--- src/rtl/mem_port_arbiter_if.sv ---
// mem_port_arbiter_if: handshake and memory-bus bundle for mem_port_arbiter.
//   Port I  : if_req/if_addr/if_flush in, if_gnt/if_done/if_rdata out (read-only fetch).
//   Port D  : d_req/d_we/d_addr/d_wdata in, d_gnt/d_done/d_rdata out (load/store).
//   Memory  : mem_en/mem_we/mem_addr/mem_wdata out, mem_rdata in.
// slave  = arbiter side, master = pipeline + memory array side.
interface mem_port_arbiter_if #(
  parameter int unsigned AW = 10,
  parameter int unsigned DW = 32
);
  logic          if_req;
  logic [AW-1:0] if_addr;
  logic          if_gnt;
  logic          if_done;
  logic [DW-1:0] if_rdata;
  logic          if_flush;

  logic          d_req;
  logic          d_we;
  logic [AW-1:0] d_addr;
  logic [DW-1:0] d_wdata;
  logic          d_gnt;
  logic          d_done;
  logic [DW-1:0] d_rdata;

  logic          mem_en;
  logic          mem_we;
  logic [AW-1:0] mem_addr;
  logic [DW-1:0] mem_wdata;
  logic [DW-1:0] mem_rdata;

  modport master (
    output if_req, if_addr, if_flush, d_req, d_we, d_addr, d_wdata, mem_rdata,
    input  if_gnt, if_done, if_rdata, d_gnt, d_done, d_rdata,
           mem_en, mem_we, mem_addr, mem_wdata
  );

  modport slave (
    input  if_req, if_addr, if_flush, d_req, d_we, d_addr, d_wdata, mem_rdata,
    output if_gnt, if_done, if_rdata, d_gnt, d_done, d_rdata,
           mem_en, mem_we, mem_addr, mem_wdata
  );
endinterface

--- src/rtl/mem_port_arbiter.sv ---
// mem_port_arbiter: shares one single-port memory between instruction fetch
// (port I) and the data stage (port D). Port D has fixed priority; port I wins
// once STARVE_MAX consecutive D grants have passed it by. One access at a time.
// Ports:
//   clk1          clock, posedge
//   rst           synchronous active-high reset
//   bus           mem_port_arbiter_if.slave (port I, port D, memory bus)
//   perf_if_stall cycles with if_req high and no if_gnt (ARB_PERF_CNT_EN)
//   perf_d_stall  cycles with d_req high and no d_gnt  (ARB_PERF_CNT_EN)
// Optional: define ARB_PERF_CNT_EN to build the stall counters; otherwise 0.
// All outputs are registered; gnt/done/mem_en are computed one cycle ahead.
module mem_port_arbiter #(
  parameter int unsigned AW         = 10,
  parameter int unsigned DW         = 32,
  parameter int unsigned MEM_LAT    = 1,
  parameter int unsigned STARVE_MAX = 4
) (
  input  logic              clk1,
  input  logic              rst,
  mem_port_arbiter_if.slave bus,
  output logic [31:0]       perf_if_stall,
  output logic [31:0]       perf_d_stall
);
  localparam int unsigned   CW       = 4;
  localparam logic [CW-1:0] LAT_LAST = CW'(MEM_LAT - 1);
  localparam logic [CW-1:0] SMAX     = CW'(STARVE_MAX);

  typedef enum logic [1:0] {IDLE, ISSUE, WAIT, RESP} state_t;

  state_t        state_q, state_d;
  logic          sel_d_q, sel_d_d;      // 1: port D owns the current access
  logic          txn_we_q, txn_we_d;    // current access is a store
  logic          kill_q, kill_d;        // port I result flushed
  logic [CW-1:0] starve_q, starve_d;
  logic [CW-1:0] wait_q, wait_d;
  logic          if_gnt_q, if_gnt_d, d_gnt_q, d_gnt_d;
  logic          if_done_q, if_done_d, d_done_q, d_done_d;
  logic          mem_en_q, mem_en_d, mem_we_q, mem_we_d;
  logic [AW-1:0] mem_addr_q, mem_addr_d;
  logic [DW-1:0] mem_wdata_q, mem_wdata_d;
  logic [DW-1:0] if_rdata_q, if_rdata_d, d_rdata_q, d_rdata_d;
  logic          d_wins;

  // State and registered outputs
  always_ff @(posedge clk1) begin
    if (rst) begin
      state_q     <= IDLE;
      sel_d_q     <= 1'b0;
      txn_we_q    <= 1'b0;
      kill_q      <= 1'b0;
      starve_q    <= '0;
      wait_q      <= '0;
      if_gnt_q    <= 1'b0;
      d_gnt_q     <= 1'b0;
      if_done_q   <= 1'b0;
      d_done_q    <= 1'b0;
      mem_en_q    <= 1'b0;
      mem_we_q    <= 1'b0;
      mem_addr_q  <= '0;
      mem_wdata_q <= '0;
      if_rdata_q  <= '0;
      d_rdata_q   <= '0;
    end else begin
      state_q     <= state_d;
      sel_d_q     <= sel_d_d;
      txn_we_q    <= txn_we_d;
      kill_q      <= kill_d;
      starve_q    <= starve_d;
      wait_q      <= wait_d;
      if_gnt_q    <= if_gnt_d;
      d_gnt_q     <= d_gnt_d;
      if_done_q   <= if_done_d;
      d_done_q    <= d_done_d;
      mem_en_q    <= mem_en_d;
      mem_we_q    <= mem_we_d;
      mem_addr_q  <= mem_addr_d;
      mem_wdata_q <= mem_wdata_d;
      if_rdata_q  <= if_rdata_d;
      d_rdata_q   <= d_rdata_d;
    end
  end

  // Next state, arbitration and next output values
  always_comb begin
    state_d     = state_q;
    sel_d_d     = sel_d_q;
    txn_we_d    = txn_we_q;
    kill_d      = kill_q;
    starve_d    = starve_q;
    wait_d      = wait_q;
    if_gnt_d    = 1'b0;
    d_gnt_d     = 1'b0;
    if_done_d   = 1'b0;
    d_done_d    = 1'b0;
    mem_en_d    = 1'b0;
    mem_we_d    = 1'b0;
    mem_addr_d  = mem_addr_q;
    mem_wdata_d = mem_wdata_q;
    if_rdata_d  = if_rdata_q;
    d_rdata_d   = d_rdata_q;
    d_wins      = bus.d_req && !(bus.if_req && (starve_q == SMAX));

    case (state_q)
      IDLE: begin
        kill_d = 1'b0;
        if (!bus.if_req) starve_d = '0;
        if (d_wins) begin
          state_d     = ISSUE;
          sel_d_d     = 1'b1;
          txn_we_d    = bus.d_we;
          d_gnt_d     = 1'b1;
          mem_en_d    = 1'b1;
          mem_we_d    = bus.d_we;
          mem_addr_d  = bus.d_addr;
          mem_wdata_d = bus.d_wdata;
          if (bus.if_req && (starve_q != SMAX)) starve_d = starve_q + CW'(1);
        end else if (bus.if_req) begin
          state_d    = ISSUE;
          sel_d_d    = 1'b0;
          txn_we_d   = 1'b0;
          if_gnt_d   = 1'b1;
          mem_en_d   = 1'b1;
          mem_addr_d = bus.if_addr;
          starve_d   = '0;
        end
      end
      ISSUE: begin
        state_d = WAIT;
        wait_d  = LAT_LAST;
        if (!sel_d_q && bus.if_flush) kill_d = 1'b1;
      end
      WAIT: begin
        if (!sel_d_q && bus.if_flush) kill_d = 1'b1;
        if (wait_q == '0) begin
          // mem_rdata is valid now; done/rdata become visible in RESP.
          state_d = RESP;
          if (sel_d_q) begin
            d_done_d = 1'b1;
            if (!txn_we_q) d_rdata_d = bus.mem_rdata;
          end else if (!(kill_q || bus.if_flush)) begin
            if_done_d  = 1'b1;
            if_rdata_d = bus.mem_rdata;
          end
        end else begin
          wait_d = wait_q - CW'(1);
        end
      end
      RESP: begin
        // A flush seen here would only set a flag that is cleared on exit.
        state_d = IDLE;
        kill_d  = 1'b0;
      end
      default: state_d = IDLE;
    endcase
  end

  assign bus.if_gnt    = if_gnt_q;
  assign bus.d_gnt     = d_gnt_q;
  assign bus.if_done   = if_done_q;
  assign bus.d_done    = d_done_q;
  assign bus.if_rdata  = if_rdata_q;
  assign bus.d_rdata   = d_rdata_q;
  assign bus.mem_en    = mem_en_q;
  assign bus.mem_we    = mem_we_q;
  assign bus.mem_addr  = mem_addr_q;
  assign bus.mem_wdata = mem_wdata_q;

`ifdef ARB_PERF_CNT_EN
  logic [31:0] perf_if_q, perf_d_q;

  // Saturating stall counters
  always_ff @(posedge clk1) begin
    if (rst) begin
      perf_if_q <= '0;
      perf_d_q  <= '0;
    end else begin
      if (bus.if_req && !if_gnt_q && (perf_if_q != '1)) perf_if_q <= perf_if_q + 32'd1;
      if (bus.d_req && !d_gnt_q && (perf_d_q != '1))    perf_d_q  <= perf_d_q + 32'd1;
    end
  end

  assign perf_if_stall = perf_if_q;
  assign perf_d_stall  = perf_d_q;
`else
  assign perf_if_stall = '0;
  assign perf_d_stall  = '0;
`endif
endmodule

--- src/flat_wrapper.sv ---
// flat-port wrapper written by rule: the top's interface ports become plain ports
module mem_port_arbiter_flat 
#(
  parameter int unsigned AW         = 10,
  parameter int unsigned DW         = 32,
  parameter int unsigned MEM_LAT    = 1,
  parameter int unsigned STARVE_MAX = 4
)
  (clk1, rst, perf_if_stall, perf_d_stall, bus_if_req, bus_if_addr, bus_if_flush, bus_d_req, bus_d_we, bus_d_addr, bus_d_wdata, bus_mem_rdata, bus_if_gnt, bus_if_done, bus_if_rdata, bus_d_gnt, bus_d_done, bus_d_rdata, bus_mem_en, bus_mem_we, bus_mem_addr, bus_mem_wdata);
  mem_port_arbiter_if #(.AW(AW), .DW(DW)) bus_i ();
  input  logic clk1;
  input  logic rst;
  output logic [31:0] perf_if_stall;
  output logic [31:0] perf_d_stall;
  input wire logic [$bits(bus_i.if_req)-1:0] bus_if_req;
  input wire logic [$bits(bus_i.if_addr)-1:0] bus_if_addr;
  input wire logic [$bits(bus_i.if_flush)-1:0] bus_if_flush;
  input wire logic [$bits(bus_i.d_req)-1:0] bus_d_req;
  input wire logic [$bits(bus_i.d_we)-1:0] bus_d_we;
  input wire logic [$bits(bus_i.d_addr)-1:0] bus_d_addr;
  input wire logic [$bits(bus_i.d_wdata)-1:0] bus_d_wdata;
  input wire logic [$bits(bus_i.mem_rdata)-1:0] bus_mem_rdata;
  output wire logic [$bits(bus_i.if_gnt)-1:0] bus_if_gnt;
  output wire logic [$bits(bus_i.if_done)-1:0] bus_if_done;
  output wire logic [$bits(bus_i.if_rdata)-1:0] bus_if_rdata;
  output wire logic [$bits(bus_i.d_gnt)-1:0] bus_d_gnt;
  output wire logic [$bits(bus_i.d_done)-1:0] bus_d_done;
  output wire logic [$bits(bus_i.d_rdata)-1:0] bus_d_rdata;
  output wire logic [$bits(bus_i.mem_en)-1:0] bus_mem_en;
  output wire logic [$bits(bus_i.mem_we)-1:0] bus_mem_we;
  output wire logic [$bits(bus_i.mem_addr)-1:0] bus_mem_addr;
  output wire logic [$bits(bus_i.mem_wdata)-1:0] bus_mem_wdata;
  assign bus_i.if_req = bus_if_req;
  assign bus_i.if_addr = bus_if_addr;
  assign bus_i.if_flush = bus_if_flush;
  assign bus_i.d_req = bus_d_req;
  assign bus_i.d_we = bus_d_we;
  assign bus_i.d_addr = bus_d_addr;
  assign bus_i.d_wdata = bus_d_wdata;
  assign bus_i.mem_rdata = bus_mem_rdata;
  assign bus_if_gnt = bus_i.if_gnt;
  assign bus_if_done = bus_i.if_done;
  assign bus_if_rdata = bus_i.if_rdata;
  assign bus_d_gnt = bus_i.d_gnt;
  assign bus_d_done = bus_i.d_done;
  assign bus_d_rdata = bus_i.d_rdata;
  assign bus_mem_en = bus_i.mem_en;
  assign bus_mem_we = bus_i.mem_we;
  assign bus_mem_addr = bus_i.mem_addr;
  assign bus_mem_wdata = bus_i.mem_wdata;
  mem_port_arbiter #(.AW(AW), .DW(DW), .MEM_LAT(MEM_LAT), .STARVE_MAX(STARVE_MAX)) u_core (.clk1(clk1), .rst(rst), .bus(bus_i), .perf_if_stall(perf_if_stall), .perf_d_stall(perf_d_stall));
endmodule
--- config.mk ---
export PLATFORM = asap7
export DESIGN_NAME = mem_port_arbiter_flat
export DESIGN_NICKNAME = d
export VERILOG_FILES = /design/src/rtl/mem_port_arbiter_if.sv /design/src/rtl/mem_port_arbiter.sv /design/src/flat_wrapper.sv
export SDC_FILE = /design/constraint.sdc
export NUM_CORES = 1
export LEC_CHECK = 0
export ABC_AREA = 1
export BUFFER_PORTS_ARGS = -buffer_cell BUFx2_ASAP7_75t_R
export CORE_AREA = 1 1 15.5 15.7
export CORNER = WC
export DETAILED_ROUTE_END_ITERATION = 7
export DIE_AREA = 0 0 16.5 16.7
export HOLD_SLACK_MARGIN = 6.0
export PLACE_DENSITY = 0.78
export SETUP_SLACK_MARGIN = 50.0
export SYNTH_ARGS = -nofsm -noshare
export SYNTH_HDL_FRONTEND = slang
export SYNTH_SLANG_ARGS = --single-unit
export TNS_END_PERCENT = 100
--- constraint.sdc ---
# times in ps, capacitances in fF
create_clock -name clk1 -period 390 [get_ports clk1]
set_input_delay 19.5 -clock clk1 [delete_from_list [all_inputs] [get_ports clk1]]
set_output_delay 19.5 -clock clk1 [all_outputs]
set_load 3 [all_outputs]
--- asap7_excerpts/config.mk ---
# From asap7/config.mk (excerpt)
# A value set with ?= is a default, which the design's own settings replace.
export DONT_USE_CELLS          = *x1p*_ASAP7* *xp*_ASAP7*
export DONT_USE_CELLS          += SDF* ICG*
export IO_PLACER_H             ?= M4
export IO_PLACER_V             ?= M5
export MIN_ROUTING_LAYER       ?= M2
export MIN_CLK_ROUTING_LAYER   ?= M4
export MAX_ROUTING_LAYER       ?= M7
--- asap7_excerpts/tech.lef ---
# From asap7/lef/asap7_tech_1x_201209.lef (excerpt)
LAYER M2
  TYPE ROUTING ;
  DIRECTION HORIZONTAL ;
  WIDTH 0.018 ;
  PITCH 0.045 0.036 ;
END M2
LAYER M3
  TYPE ROUTING ;
  DIRECTION VERTICAL ;
  PITCH 0.036 ;
  WIDTH 0.018 ;
END M3
LAYER M4
  TYPE ROUTING ;
  DIRECTION HORIZONTAL ;
  PITCH 0.048 ;
  WIDTH 0.024 ;
END M4
LAYER M5
  TYPE ROUTING ;
  DIRECTION VERTICAL ;
  PITCH 0.048 ;
  WIDTH 0.024 ;
END M5
LAYER M6
  TYPE ROUTING ;
  DIRECTION HORIZONTAL ;
  PITCH 0.064 ;
  WIDTH 0.032 ;
END M6
LAYER M7
  TYPE ROUTING ;
  DIRECTION VERTICAL ;
  PITCH 0.064 ;
  WIDTH 0.032 ;
  TYPE ROUTING ;
  DIRECTION VERTICAL ;
END M7
# From asap7/lef/asap7sc7p5t_28_R_1x_220121a.lef (excerpt)
SITE asap7sc7p5t
  CLASS CORE ;
  SIZE 0.054 BY 0.270 ;
END asap7sc7p5t
--- asap7_excerpts/setRC.tcl ---
# From asap7/setRC.tcl (excerpt)
# kohm/um and fF/um, for estimates until the routed wires are extracted.
set_layer_rc -layer M2 -resistance 4.62311E-02 -capacitance 1.84542E-01
set_layer_rc -layer M3 -resistance 3.63251E-02 -capacitance 1.53955E-01
set_layer_rc -layer M4 -resistance 2.03083E-02 -capacitance 1.89434E-01
set_layer_rc -layer M5 -resistance 1.93005E-02 -capacitance 1.71593E-01
set_layer_rc -layer M6 -resistance 1.18619E-02 -capacitance 1.76146E-01
set_layer_rc -layer M7 -resistance 1.25311E-02 -capacitance 1.47030E-01
set_wire_rc -signal -resistance 3.23151E-02 -capacitance 1.73323E-01
set_wire_rc -clock -resistance 5.13971E-02 -capacitance 1.44549E-01
--- asap7_excerpts/cells.lib ---
/* Excerpt of the cell library that the flow read, with its values unchanged. Cells: for some kinds
   of gate, the type with the most total area after synthesis (run 1). It also covers part of the
   worst setup path after synthesis (run 1). Delay tables are given for some arcs of that path, cut
   to the rows and columns near its slews and loads. All files have the units and conditions of the
   first. Other cells, attributes and tables are omitted. */
/* asap7/lib/NLDM/asap7sc7p5t_AO_RVT_SS_nldm_211120.lib.gz */
library (asap7sc7p5t_AO_RVT_SS_nldm_211120) {
  delay_model : table_lookup;
  capacitive_load_unit (1,ff);
  leakage_power_unit : "1pW";
  time_unit : "1ps";
  voltage_unit : "1V";
  nom_temperature : 100;
  nom_voltage : 0.63;
  operating_conditions (PVT_0P63V_100C) {
    process : 1;
    temperature : 100;
    voltage : 0.63;
  }
  lu_table_template (delay_template_7x7_x1) {
    variable_1 : input_net_transition;
    variable_2 : total_output_net_capacitance;
  }
  cell (AOI21x1_ASAP7_75t_R) {
    area : 0.11664;
    leakage_power () {
      value : 1808.77;
    }
    pin (Y) {
      direction : output;
      function : "(!A1 * !B) + (!A2 * !B)";
      timing () {
        related_pin : "A2";
        timing_sense : negative_unate;
        timing_type : combinational;
        cell_rise (delay_template_7x7_x1) {
          index_1 ("5, 10, 20");
          index_2 ("0.36, 0.72, 1.44");
          values ( \
            "12.5109, 14.838, 19.4455", \
            "13.9075, 16.2542, 20.8773", \
            "16.424, 18.8221, 23.4439" \
          );
        }
      }
    }
    pin (A1) {
      direction : input;
      capacitance : 1.02945;
    }
    pin (A2) {
      direction : input;
      capacitance : 0.885352;
    }
    pin (B) {
      direction : input;
      capacitance : 1.06635;
    }
  }
}
/* asap7/lib/NLDM/asap7sc7p5t_INVBUF_RVT_SS_nldm_220122.lib.gz */
library (asap7sc7p5t_INVBUF_RVT_SS_nldm_211120) {
  lu_table_template (delay_template_7x7_x1) {
    variable_1 : input_net_transition;
    variable_2 : total_output_net_capacitance;
  }
  cell (BUFx6f_ASAP7_75t_R) {
    area : 0.1458;
    pin (Y) {
      direction : output;
      function : "A";
      timing () {
        related_pin : "A";
        timing_sense : positive_unate;
        timing_type : combinational;
        cell_rise (delay_template_7x7_x1) {
          index_1 ("20, 40");
          index_2 ("5.76, 11.52");
          values ( \
            "29.8465, 36.5101", \
            "36.4116, 43.1712" \
          );
        }
      }
    }
    pin (A) {
      direction : input;
      capacitance : 1.11924;
    }
  }
  cell (INVx4_ASAP7_75t_R) {
    area : 0.08748;
    pin (Y) {
      direction : output;
      function : "!A";
      timing () {
        related_pin : "A";
        timing_sense : negative_unate;
        timing_type : combinational;
        cell_rise (delay_template_7x7_x1) {
          index_1 ("40, 80");
          index_2 ("2.88, 5.76, 11.52");
          values ( \
            "19.2144, 26.0585, 36.3191", \
            "25.3503, 34.9555, 49.2317" \
          );
        }
      }
    }
    pin (A) {
      direction : input;
      capacitance : 2.17094;
    }
  }
}
/* asap7/lib/NLDM/asap7sc7p5t_OA_RVT_SS_nldm_211120.lib.gz */
library (asap7sc7p5t_OA_RVT_SS_nldm_211120) {
  cell (OAI21x1_ASAP7_75t_R) {
    area : 0.11664;
    leakage_power () {
      value : 1909.21;
    }
    pin (Y) {
      direction : output;
      function : "(!A1 * !A2) + (!B)";
    }
    pin (A1) {
      direction : input;
      capacitance : 1.02824;
    }
    pin (A2) {
      direction : input;
      capacitance : 0.874367;
    }
    pin (B) {
      direction : input;
      capacitance : 1.16756;
    }
  }
}
/* asap7/lib/NLDM/asap7sc7p5t_SEQ_RVT_SS_nldm_220123.lib */
library (asap7sc7p5t_SEQ_RVT_SS_nldm_220123) {
  lu_table_template (delay_template_7x7) {
    variable_1 : input_net_transition;
    variable_2 : total_output_net_capacitance;
  }
  cell (DFFHQNx1_ASAP7_75t_R) {
    area : 0.2916;
    leakage_power () {
      value : 3148.24;
    }
    pin (QN) {
      direction : output;
      function : "IQN";
      timing () {
        related_pin : "CLK";
        timing_sense : non_unate;
        timing_type : rising_edge;
        cell_fall (delay_template_7x7) {
          index_1 ("5, 10");
          index_2 ("2.88, 5.76, 11.52");
          values ( \
            "90.3294, 109.369, 140.568", \
            "92.1511, 111.196, 142.39" \
          );
        }
      }
    }
    pin (CLK) {
      direction : input;
      capacitance : 0.446638;
    }
    pin (D) {
      direction : input;
      capacitance : 0.524726;
    }
    ff (IQN,IQNN) {
      clocked_on : "CLK";
      next_state : "!D";
    }
  }
}
/* asap7/lib/NLDM/asap7sc7p5t_SIMPLE_RVT_SS_nldm_211120.lib.gz */
library (asap7sc7p5t_SIMPLE_RVT_SS_nldm_211120) {
  lu_table_template (delay_template_7x7_x1) {
    variable_1 : input_net_transition;
    variable_2 : total_output_net_capacitance;
  }
  cell (NAND2x1_ASAP7_75t_R) {
    area : 0.08748;
    pin (Y) {
      direction : output;
      function : "(!A) + (!B)";
      timing () {
        related_pin : "B";
        timing_sense : negative_unate;
        timing_type : combinational;
        cell_fall (delay_template_7x7_x1) {
          index_1 ("20, 40");
          index_2 ("0.72, 1.44, 2.88");
          values ( \
            "13.6523, 17.3212, 23.6727", \
            "17.6222, 22.6604, 30.5918" \
          );
        }
      }
    }
    pin (A) {
      direction : input;
      capacitance : 0.924899;
    }
    pin (B) {
      direction : input;
      capacitance : 0.924444;
    }
  }
  cell (NAND2x2_ASAP7_75t_R) {
    area : 0.1458;
    pin (Y) {
      direction : output;
      function : "(!A) + (!B)";
      timing () {
        related_pin : "B";
        timing_sense : negative_unate;
        timing_type : combinational;
        cell_rise (delay_template_7x7_x1) {
          index_1 ("40, 80, 160");
          index_2 ("5.76, 11.52");
          values ( \
            "39.4848, 58.0699", \
            "52.8463, 73.075", \
            "71.7059, 99.4374" \
          );
        }
      }
    }
    pin (A) {
      direction : input;
      capacitance : 1.79122;
    }
    pin (B) {
      direction : input;
      capacitance : 1.91095;
    }
  }
  cell (NAND3x1_ASAP7_75t_R) {
    area : 0.16038;
    leakage_power () {
      value : 1108.92;
    }
    pin (Y) {
      direction : output;
      function : "(!A) + (!B) + (!C)";
    }
    pin (A) {
      direction : input;
      capacitance : 1.2053;
    }
    pin (B) {
      direction : input;
      capacitance : 1.17111;
    }
    pin (C) {
      direction : input;
      capacitance : 1.11928;
    }
  }
  cell (NOR2x2_ASAP7_75t_R) {
    area : 0.1458;
    pin (Y) {
      direction : output;
      function : "(!A * !B)";
      timing () {
        related_pin : "B";
        timing_sense : negative_unate;
        timing_type : combinational;
        cell_fall (delay_template_7x7_x1) {
          index_1 ("20, 40, 80, 160");
          index_2 ("2.88, 5.76, 11.52");
          values ( \
            "19.4243, 26.5561, 40.7421", \
            "25.9905, 34.0992, 48.1849", \
            "35.3628, 46.5631, 63.4651", \
            "48.7032, 64.3616, 87.7314" \
          );
        }
      }
    }
    pin (A) {
      direction : input;
      capacitance : 1.81013;
    }
    pin (B) {
      direction : input;
      capacitance : 1.92722;
    }
  }
}
The excerpt's cells in the synthesized netlist (run 1)
Instances and area: DFFHQNx1 (number 125, total area 36.450 µm²); AOI21x1 (number 121, total area 14.113 µm²); NAND3x1 (number 64, total area 10.264 µm²); OAI21x1 (number 68, total area 7.932 µm²); NAND2x1 (number 88, total area 7.698 µm²); BUFx6f (number 3, total area 0.437 µm²); NAND2x2 (number 2, total area 0.292 µm²); NOR2x2 (number 1, total area 0.146 µm²); INVx4 (number 1, total area 0.087 µm²); other types (15) (number 298, total area 19.085 µm²); total (number 771, total area 96.505 µm²).

Slew, load and delay along the worst setup path after synthesis (run 1)
OpenSTA, ideal clock, no wires.

Path kind: register -> register. Launch clock arrival: 0.0 ps.

Arc by arc: DFFHQNx1 (arc CLK->QN, transitions rise->fall, input transition 0.0 ps, fanout 4, load 3.65 fF, cell delay 93.6 ps); NAND2x2 (arc A->Y, transitions fall->rise, input transition 62.1 ps, fanout 3, load 2.36 fF, cell delay 36.3 ps); NOR2x1 (arc A->Y, transitions rise->fall, input transition 39.5 ps, fanout 3, load 3.41 fF, cell delay 38.3 ps); NAND2x2 (arc B->Y, transitions fall->rise, input transition 45.2 ps, fanout 9, load 7.33 fF, cell delay 46.4 ps); NOR2x2 (arc B->Y, transitions rise->fall, input transition 70.2 ps, fanout 7, load 6.71 fF, cell delay 46.2 ps); INVx4 (arc A->Y, transitions fall->rise, input transition 49.4 ps, fanout 5, load 5.21 fF, cell delay 26.7 ps); BUFx6f (arc A->Y, transitions rise->rise, input transition 31.6 ps, fanout 10, load 9.24 fF, cell delay 37.7 ps); NAND2x1 (arc B->Y, transitions rise->fall, input transition 28.3 ps, fanout 1, load 0.88 fF, cell delay 16.3 ps); AOI21x1 (arc A2->Y, transitions fall->rise, input transition 19.9 ps, fanout 1, load 0.52 fF, cell delay 17.5 ps).

Arrival time: 359.0 ps. Data required time: 360.1 ps. Setup slack: 1.2 ps.

==> results by group, run 1 <==
Status
  • Status: complete, no violations

Yosys
  • Post-synthesis sequential element count: between 100 and 150
  • Cell taking the most area after synthesis: DFFHQNx1
  • Compound-cell area share of the yosys netlist: 0.249
  • XOR/XNOR share of the synthesized area: 0
  • Adder-cell share of the synthesized area: 0
  • Area contributors post-synth: DFFHQNx1 (38%), AOI21x1 (15%), NAND3x1 (11%)
  • Simple-Gate Fraction of Synth Area: 0.221
  • Cell count after synthesis: slightly below 800
  • Most common flop cell mapped by yosys: DFFHQNx1
  • Post-Syn Area: slightly below 100 um2
  • Avg Cell Area, Syn: 0.125 um2
  • Cell with the most instances after synthesis: INVx1
  • Synth Warn #: 1
  • Ys async rst share: 0
  • Largest family of logic cells by synthesized area: compound AO/OA/AOI/OAI gates
  • Synth top area share: 0.378
  • Commonest cells in the synthesized netlist: INVx1 (130), DFFHQNx1 (125), AOI21x1 (121)
  • Post-synth cell types: 24
  • Sequential share of the synthesized area: 0.378

Setup path
  • Worst Path Max Fanout: 7
  • Crit path kind: reg -> reg
  • Critical Path AT: approximately 450 ps
  • R2r setup slk: slightly below 40 ps
  • Crit. End Element: flip-flop
  • CP Data Required Time: between 400 and 500 ps
  • R2R depth: 6
  • CP Launch Type: flip-flop

Route
  • DR DRC count: 0
  • Routed WL per cell: about 2.0 um
  • Vias per std cell: ~6
  • Drt total wl: about 2.7 mm
  • Detailed Routing Iterations Pass 1: 4
  • Via count: around 8600
  • Post-route ant nets: 0
  • Initial drt markers: roughly 130

Global route
  • Largest net degree at the start of global routing: 38
  • Vias in the first global route: a little under 8000
  • Global Route Usage Sum: 0.104
  • Routing usage on M4: 0.0522
  • GR Util M3: 0.207
  • Total gr overflow: 0
  • Busiest grt layer: M2
  • Global-route wire length before repair: between 3 and 4 mm
  • Grt M2 use: 0.208

Finish
  • Util after Layout: 0.686
  • P&R area growth vs syn: 49.9%
  • Ant. Diodes: 0
  • Share of cells above drive strength 1: 0.463
  • Final #Nets: between 1000 and 1500

Job
  • Max cap viols: 0

Placement
  • Placer congestion estimate: around 0.55
  • Hpwl dp: between 1 and 1.5 mm
  • Port bufs: roughly 200

STA
  • Tightest Pin Transition: approximately 170 ps
  • RSZ-0062 raised after global routing: yes
  • Final Max Slew Viols: 0
  • Final setup TNS: 0 ps
  • Setup Viol. Count Final: 0
  • Fin crit share: 0.901
  • Hold Vio Cnt, Final: 0
  • Fmax: approximately 2.8 GHz
  • Crit path time final: roughly 350 ps
  • Slew headroom: 0.467
  • Clock Skews: 9.70 ps
  • WHS: about 9.3 ps

Clock tree
  • Worst skew pair latency: 125 ps
  • Max Root-Sink Buffers: 2
  • Clk sinks: between 100 and 150
  • Root Driver: BUFx4
  • CTS clk-pin slew, worst paths: 27 ps
  • CTS Buf Count: 17
  • H-Tree Depth: 4
  • TritonCTS clock tree: built

Power and ir drop
  • LEAKAGE: roughly 1.8 uW
  • PD cells: 6140 nW/um2
  • Worst VDD drop: roughly 0.0027 V

Floorplanning
  • DIE HEIGHT: around 17 um
  • Core area: about 210 um2
  • I/O pin total: 266
  • Row count: between 50 and 60
  • Die area: 276 um2
  • Initial Utilization: 0.457
  • Die width: 16.5 um

Worst hold path
  • Worst hold-check path type: in -> reg
  • Hold depth: 6
[worst max-delay path, cell delays in order (launching register included)]
cell and delay [ps]:
DFFHQNx1 87, BUFx3 40, AND2x4 30, OA21x2 67
BUFx6f 52, NAND3x1 22, AOI21x1 22
[layer usage]
| metal | wire, um | part of all wire | vias up |
|---|---|---|---|
| M6 | 0 | 0 | 0 |
| M3 | 1400 | 0.51 | 642 |
| M4 | 362 | 0.13 | 157 |
| M2 | 848 | 0.31 | 4453 |
| M7 | 0 | 0 | - |
| M5 | 130 | 0.047 | 0 |
| M1 | - | - | 3302 |
[layout make-up]
class                           instances  area, um2
Clock buffer                           19       3.92
Clock inverter                         13       2.35
Fill cell                             832       66.3
Inverter                              132       6.01
Multi-Input combinational cell        398       46.4
Sequential cell                       125       36.5
Tap cell                              108       3.15
Tie cell                               64       2.80
Timing Repair Buffer                  533       43.2
Timing Repair inverter                  3      0.350
[sequential cells by signal, indices dropped and copies added (netlist names)]
register,cells
u_core.sel_d_q,1
u_core.kill_q,1
u_core.bus.d_rdata,32
u_core.bus.mem_wdata,32
u_core.starve_q,4
u_core.bus.if_rdata,32
u_core.state_q,2
u_core.wait_q,4
u_core.bus.if_done,1
u_core.bus.d_done,1
u_core.bus.mem_addr,10
u_core.bus.mem_we,1
u_core.bus.if_gnt,1
u_core.bus.d_gnt,1
u_core.txn_we_q,1
u_core.bus.mem_en,1
[path summary, 6_finish.rpt]
check / startpoint / to
min: bus_if_addr[1] / u_core.bus.mem_addr[1]
max: u_core.state_q[0] / u_core.bus.mem_wdata[14]
max reg2reg: u_core.state_q[0] / u_core.bus.mem_wdata[14]
min reg2reg: u_core.starve_q[3] / u_core.starve_q[3]
[cells by family (layout without fill, tap and decap cells)]
logic type | after synthesis | count (layout)
other cells | 1 | 64
buf+inv | 247 | 700
simple gates | 188 | 188
compound gates | 210 | 210
flops | 125 | 125
[metrics by stage]
stage,area (um2),power (uW),cells,worst slack [ps]
2_1_floorplan,101,469,834,13.0
3_3_place_gp,111,495,1056,27.2
3_5_place_dp,111,495,1056,20.0
4_1_cts,135,858,1316,42.8
5_1_grt,145,909,1395,31.2
6_report,145,889,1395,38.7
[cell usage in the layout, fill, tap and decap left out, types with 10 or more instances in the layout]
master    count
BUFx2       488
INVx1       127
DFFHQNx1    125
AOI21x1     121
NAND2x1      87
OAI21x1      68
TIELOx1      64
NAND3x1      58
BUFx10       19
BUFx6f       17
AO21x1       14
BUFx12f      13
NOR2x1       12
INVx6        10
[report_power, final]
group,switching (uW),internal (uW),total (uW)
clock,150,185,335
sequential,5.49,320,326
combinational,130,95.9,227
[timing repair]
item,in CTS,in global routing
endpoints found under the hold margin,119,40
hold buffers,220,50
endpoints found under the setup margin,111,110
cloned,1,15
pin swaps,2,17
setup buffers,7,14
(Power assumes the default switching activity.)
==> inputs of run 2 (changes only) <==
Settings changed: PLACE_DENSITY 0.78 to unset, PLACE_DENSITY_LB_ADDON set to 0.15.
==> run 2 against run 1 <==
  * Clock skew fell by 1.5 ps
  * Sequential cell count stayed put
  * Global-route usage is 0.15 points lower
  * Hold slack gained 2.7 ps
  * Critical path depth is the same
  * Maximum frequency up 0.98%
  * Worst setup slack gained 3.4 ps
  * Sequential power is essentially flat
  * Die area unchanged
==> results by group, run 2 (synthesized netlist as in run 1, its figures left out) <==
Status
  • Status: complete, no violations

STA
  • Fin crit share: 0.892 (-0.00870)
  • Final Max Slew Viols: 0 (unchanged)
  • Worst setup margin: 42.1 ps (+3.39 ps)
  • Crit path time final: 348 ps (-3.39 ps)
  • Fmax: 2.87 GHz (+0.98%)
  • Hold Vio Cnt, Final: 0 (unchanged)
  • RSZ-0062 raised after global routing: yes
  • Clock Skews: 8.25 ps (-1.45 ps)
  • Setup Viol. Count Final: 0 (unchanged)
  • Slew headroom: 0.400 (-0.0671)
  • Tightest Pin Transition: 192 ps (+21.5 ps)

Power and ir drop
  • PD cells: 6140 nW/um2 (about the same)
  • Worst VDD drop: 0.00302 V (+12%)
  • Total power: 895 uW (+0.74%)
  • LEAKAGE: 1.87 uW (+2.3%)

Setup path
  • CP Data Required Time: 485 ps (about the same)
  • Worst Path Max Fanout: 7 (unchanged)
  • CP Launch Type: flip-flop
  • Largest stage delay, worst path: 87 ps (about the same)
  • CP cell instances: BUFx3, AND2x4, OA21x2, BUFx6f, NAND3x1, AOI21x1
  • Crit-path slowest cell: DFFHQNx1
  • Crit. End Element: flip-flop
  • Critical Path AT: 443 ps (-5 ps)
  • Crit path kind: reg -> reg

Route
  • Max layer used: M5
  • DR DRC count: 0 (unchanged)
  • Detailed Routing Iterations Pass 1: 6 (+2)
  • Drt total wl: 2.54 mm (-7.3%)
  • Vias per std cell: 5.92 (-3.5%)
  • M2 Wirelength: 823 um (-2.9%)
  • Routed M4 length: 288 um (-20%)
  • Initial drt markers: 140 (+11%)
  • Routed WL per cell: 1.82 um (-7.3%)
  • Via count: 8252 (-3.5%)
  • M3 WL: 1.29 mm (-7.7%)
  • Post-route ant nets: 0 (unchanged)

Global route
  • Global Route Usage Sum: 0.102 (-0.00150)
  • Total gr overflow: 0 (unchanged)
  • Vias in the first global route: 7771 (-1.7%)
  • Largest net degree at the start of global routing: 46 (+21%)
  • Global-route wire length before repair: 3.64 mm (-1.6%)

Clock tree
  • Clk sinks: 125 (unchanged)
  • CTS Buf Count: 17 (unchanged)
  • TritonCTS clock tree: built
  • CTS clk-pin slew, worst paths: 23 ps (-4 ps)
  • H-Tree Depth: 4 (unchanged)
  • Max Root-Sink Buffers: 2 (unchanged)
  • Root Driver: BUFx4
  • Worst skew pair latency: 122 ps (-3 ps)

Floorplanning
  • Core area: 211 um2 (unchanged)
  • Row count: 54 (unchanged)
  • DIE HEIGHT: 16.7 um (unchanged)
  • Die area: 276 um2 (unchanged)
  • Initial Utilization: 0.457 (unchanged)
  • Die width: 16.5 um (unchanged)
  • I/O pin total: 266 (unchanged)

Worst hold path
  • Worst hold-check path type: in -> reg

Finish
  • Fill cells: 996 (+20%)
  • Ant. Diodes: 0 (unchanged)
  • Most frequent standard cell in the layout excluding fill and tap cells: BUFx2
  • P&R area growth vs syn: 51.2%
  • Share of cells above drive strength 1: 0.480 (+0.0171)
  • Final cell count without fillers: 1395 (unchanged)
  • Non-Filler Cell Area, Final: 146 um2 (+0.83%)
  • Final #Nets: 1364 (unchanged)
  • Commonest non-fill, non-tap cells in the layout: BUFx2 (494), INVx1 (128), DFFHQNx1 (125)

Placement
  • Dpl cells: 1056 (unchanged)
  • Placer congestion estimate: 0.548 (-0.85%)
  • Pre-CTS WS: -8.69 ps (-28.7 ps)
  • Post-place instance area: 112 um2 (+0.12%)
  • Port bufs: 201 (unchanged)
  • Hpwl dp: 1.50 mm (+0.50%)

Job
  • Max cap viols: 0 (unchanged)
-- run 2: metal layers --
| metal | up-vias | track usage |
|---|---|---|
| M7 | - | 0 |
| M6 | 0 | 0 |
| M5 | 0 | 0.0362 |
| M4 | 168 | 0.0519 |
| M3 | 548 | 0.207 |
| M2 | 4239 | 0.206 |
| M1 | 3297 | - |
-- run 2: area by class of cell --
type	count	area, um2	share of cell area
Clock buffer	23	4.75	0.0326
Clock inverter	9	0.846	0.00580
Inverter	132	6.08	0.0417
Multi-Input combinational cell	398	48.2	0.330
Sequential cell	125	36.5	0.250
Tap cell	108	3.15	0.0216
Tie cell	64	2.80	0.0192
Timing Repair Buffer	534	43.3	0.297
Timing Repair inverter	2	0.306	0.00210
-- run 2: path summary, 6_finish.rpt --
path	end	slack, ps	cells after the start	from
min reg2reg	u_core.starve_q[3]	84	1	u_core.starve_q[3]
min	u_core.bus.mem_addr[1]	12	6	bus_if_addr[1]
max reg2reg	u_core.bus.mem_wdata[19]	42	6	u_core.state_q[0]
max	u_core.bus.mem_wdata[19]	42	6	u_core.state_q[0]
-- run 2: power by group --
group          switching [uW]  internal, uW  total (uW)
Clock                     133           209         342
Sequential               4.86           320         326
Combinational             131          95.4         227
-- run 2: per-stage QoR --
stage                util  hold WS [ps]  setup TNS [ps]
CTS                 0.651         -19.6               0
detailed placement  0.528          60.6            -149
finish              0.691          12.0               0
floorplan               -          23.4               0
global route        0.691          5.52               0
global placement    0.528          60.4           -46.8
-- run 2: worst max-delay path, delay by kind of cell, from the launching register on --
family | cells | cell delay, ps
and+or+nand+nor | 2 | 51
buffers and inverters | 2 | 96
AOI/OAI and AO/OA | 2 | 84
DFF | 1 | 87
-- run 2: what timing repair did --
| action | in CTS | in global routing |
|---|---|---|
| pin swaps | 5 | 8 |
| setup buffers | 14 | 10 |
| endpoints found under the hold margin | 121 | 35 |
| setup endpoints to repair | 106 | 106 |
| hold buffers | 223 | 47 |
| gates cloned | 8 | 5 |
==> inputs of run 3 (changes only) <==
Settings changed: CORE_AREA 1 1 15.5 15.7 to 1 1 15.3 15.5, CTS_BUF_LIST set to BUFx4_ASAP7_75t_R BUFx8_ASAP7_75t_R, DIE_AREA 0 0 16.5 16.7 to 0 0 16.3 16.5.
==> run 3 against run 2 <==
  * Maximum frequency shrank 1.3%
  * Via count up 1.8%
  * Wire length is 0.55% higher
  * Sequential power about the same
  * Clock-buffer cell count shrank 5
  * Combinational power increased by 2%
  * Total power shrank 11%
  * Clock power shrank 29%
==> results by group, run 3 (synthesized netlist as in run 1, its figures left out) <==
Floorplanning
  • Row count: 53 (-1.9%)
  • Initial Utilization: 0.473 (+0.0157)
  • Die area: 269 um2 (-2.4%)
  • DIE HEIGHT: 16.5 um (-1.2%)
  • I/O pin total: 266 (unchanged)
  • Die width: 16.3 um (-1.2%)
  • Core area: 204 um2 (-3.3%)

STA
  • RSZ-0062 raised after global routing: yes
  • Crit path time final: 352 ps (+4.51 ps)
  • Setup Viol. Count Final: 0 (unchanged)
  • Fin crit share: 0.904 (+0.0116)
  • Final Max Slew Viols: 0 (unchanged)
  • Hold Vio Cnt, Final: 0 (unchanged)
  • Clock Skews: 7.44 ps (-0.811 ps)
  • Slew headroom: 0.220 (-0.181)
  • Fmax: 2.84 GHz (-1.3%)
  • Final setup TNS: 0 ps (unchanged)
  • Tightest Pin Transition: 250 ps (+57.8 ps)

Finish
  • Final #Nets: 1370 (+0.44%)
  • Register area: 36.5 um2 (unchanged)
  • Non-Filler Cell Area, Final: 144 um2 (-1.4%)
  • Multi-input gate area: 47.0 um2 (-2.5%)
  • Most frequent standard cell in the layout excluding fill and tap cells: BUFx2
  • Share of cells above drive strength 1: 0.473 (-0.00768)
  • Fill cells: 946 (-5.0%)
  • Ant. Diodes: 0 (unchanged)
  • Commonest non-fill, non-tap cells in the layout: BUFx2 (487), INVx1 (126), DFFHQNx1 (125)
  • P&R area growth vs syn: 49.0%

Power and ir drop
  • Worst VDD drop: 0.00288 V (-4.6%)
  • LEAKAGE: 1.84 uW (-1.7%)
  • PD cells: 5560 nW/um2 (-9.4%)
  • Total power: 800 uW (-11%)

Route
  • M3 WL: 1.26 mm (-2.5%)
  • Vias per std cell: 6.01 (+1.6%)
  • Routed M4 length: 293 um (+1.7%)
  • Drt total wl: 2.56 mm (+0.55%)
  • Routed WL per cell: 1.83 um (+0.41%)
  • M2 Wirelength: 841 um (+2.2%)
  • Via count: 8400 (+1.8%)
  • Initial drt markers: 118 (-16%)
  • Detailed Routing Iterations Pass 1: 6 (unchanged)
  • Post-route ant nets: 0 (unchanged)
  • DR DRC count: 0 (unchanged)

Clock tree
  • Root Driver: BUFx4
  • TritonCTS clock tree: built
  • CTS Buf Count: 17 (unchanged)
  • Max Root-Sink Buffers: 2 (unchanged)
  • CTS clk-pin slew, worst paths: 24 ps (about the same)
  • Worst skew pair latency: 112 ps (-10 ps)
  • Clk sinks: 125 (unchanged)
  • H-Tree Depth: 4 (unchanged)

Setup path
  • Worst Path Max Fanout: 7 (unchanged)
  • Critical Path AT: 432 ps (-11 ps)
  • CP Data Required Time: 469 ps (-16 ps)
  • Crit path kind: reg -> reg
  • Crit-path slowest cell: DFFHQNx1
  • CP cell instances: BUFx3, AND2x4, OA21x2, BUFx6f, NAND3x1, AOI21x1
  • Largest stage delay, worst path: 86 ps (about the same)
  • Cell family with most CP delay: buffers and inverters
  • CP bufs+invs: 2 (unchanged)
  • CP Launch Type: flip-flop
  • Crit. End Element: flip-flop

Status
  • Status: complete, no violations

Placement
  • Port bufs: 201 (unchanged)
  • Hpwl dp: 1.53 mm (+1.7%)
  • Placer congestion estimate: 0.552 (+0.86%)
  • Post-place instance area: 112 um2 (+0.29%)

Global route
  • Vias in the first global route: 7980 (+2.7%)
  • Total gr overflow: 0 (unchanged)
  • Largest net degree at the start of global routing: 26 (-43%)
  • Global Route Usage Sum: 0.112 (+0.00945)
  • Global-route wire length before repair: 3.85 mm (+5.6%)

Worst hold path
  • Worst hold-check path type: in -> reg

Job
  • Max cap viols: 0 (unchanged)
[run 3: path summary, 6_finish.rpt]
path | startpoint | to | slack [ps] | depth (start not counted)
worst min-delay path | bus_if_flush | u_core.kill_q | 17 | 5
worst max-delay path | u_core.state_q[0] | u_core.bus.mem_wdata[2] | 38 | 6
worst max register to register | u_core.state_q[0] | u_core.bus.mem_wdata[2] | 38 | 6
worst min register to register | u_core.starve_q[3] | u_core.starve_q[3] | 84 | 1
[run 3: layout make-up]
cell class	count	share of cell area
repair inverters	3	0.00304
multi-input cells	399	0.327
tie cells	64	0.0195
clock buffers	18	0.0209
well taps	106	0.0215
inverters	132	0.0426
clock inverters	12	0.00629
flip-flops and latches	125	0.253
repair buffers	538	0.306
[run 3: metrics by stage]
stage                     cells  utilization  hold WS (ps)  worst slack (ps)
after detailed placement   1059        0.548          59.9              7.34
after global placement     1059        0.548          59.7              13.1
after CTS                  1348        0.680         -12.9              45.7
after global routing       1397        0.705          12.4              29.3
after floorplan             834            -          23.4              13.0
final                      1397        0.705          17.4              37.5
[run 3: metal layers]
| metal | share of wire | global-route usage | vias to the layer above |
|---|---|---|---|
| M7 | 0 | 0 | - |
| M2 | 0.33 | 0.226 | 4358 |
| M3 | 0.49 | 0.227 | 550 |
| M4 | 0.11 | 0.0497 | 176 |
| M1 | - | - | 3316 |
| M6 | 0 | 0 | 0 |
| M5 | 0.063 | 0.0440 | 0 |
[run 3: power by group]
part / switching (uW) / total, uW / internal (uW)
Combinational: 131 / 231 / 98.6
Clock: 119 / 244 / 125
Sequential: 4.99 / 325 / 320
[run 3: worst min-delay path, cell delays in order]
cell	delay (ps)
BUFx2	24
BUFx2	28
BUFx2	27
AO21x1	29
AND3x1	22
[run 3: repair_timing]
item	4_1_cts	5_1_grt
pin swaps	7	9
setup buffers	17	8
cloned	17	1
hold buffers	225	40
setup endpoints to repair	109	111
hold endpoints to repair	115	30
resized for setup	96	24
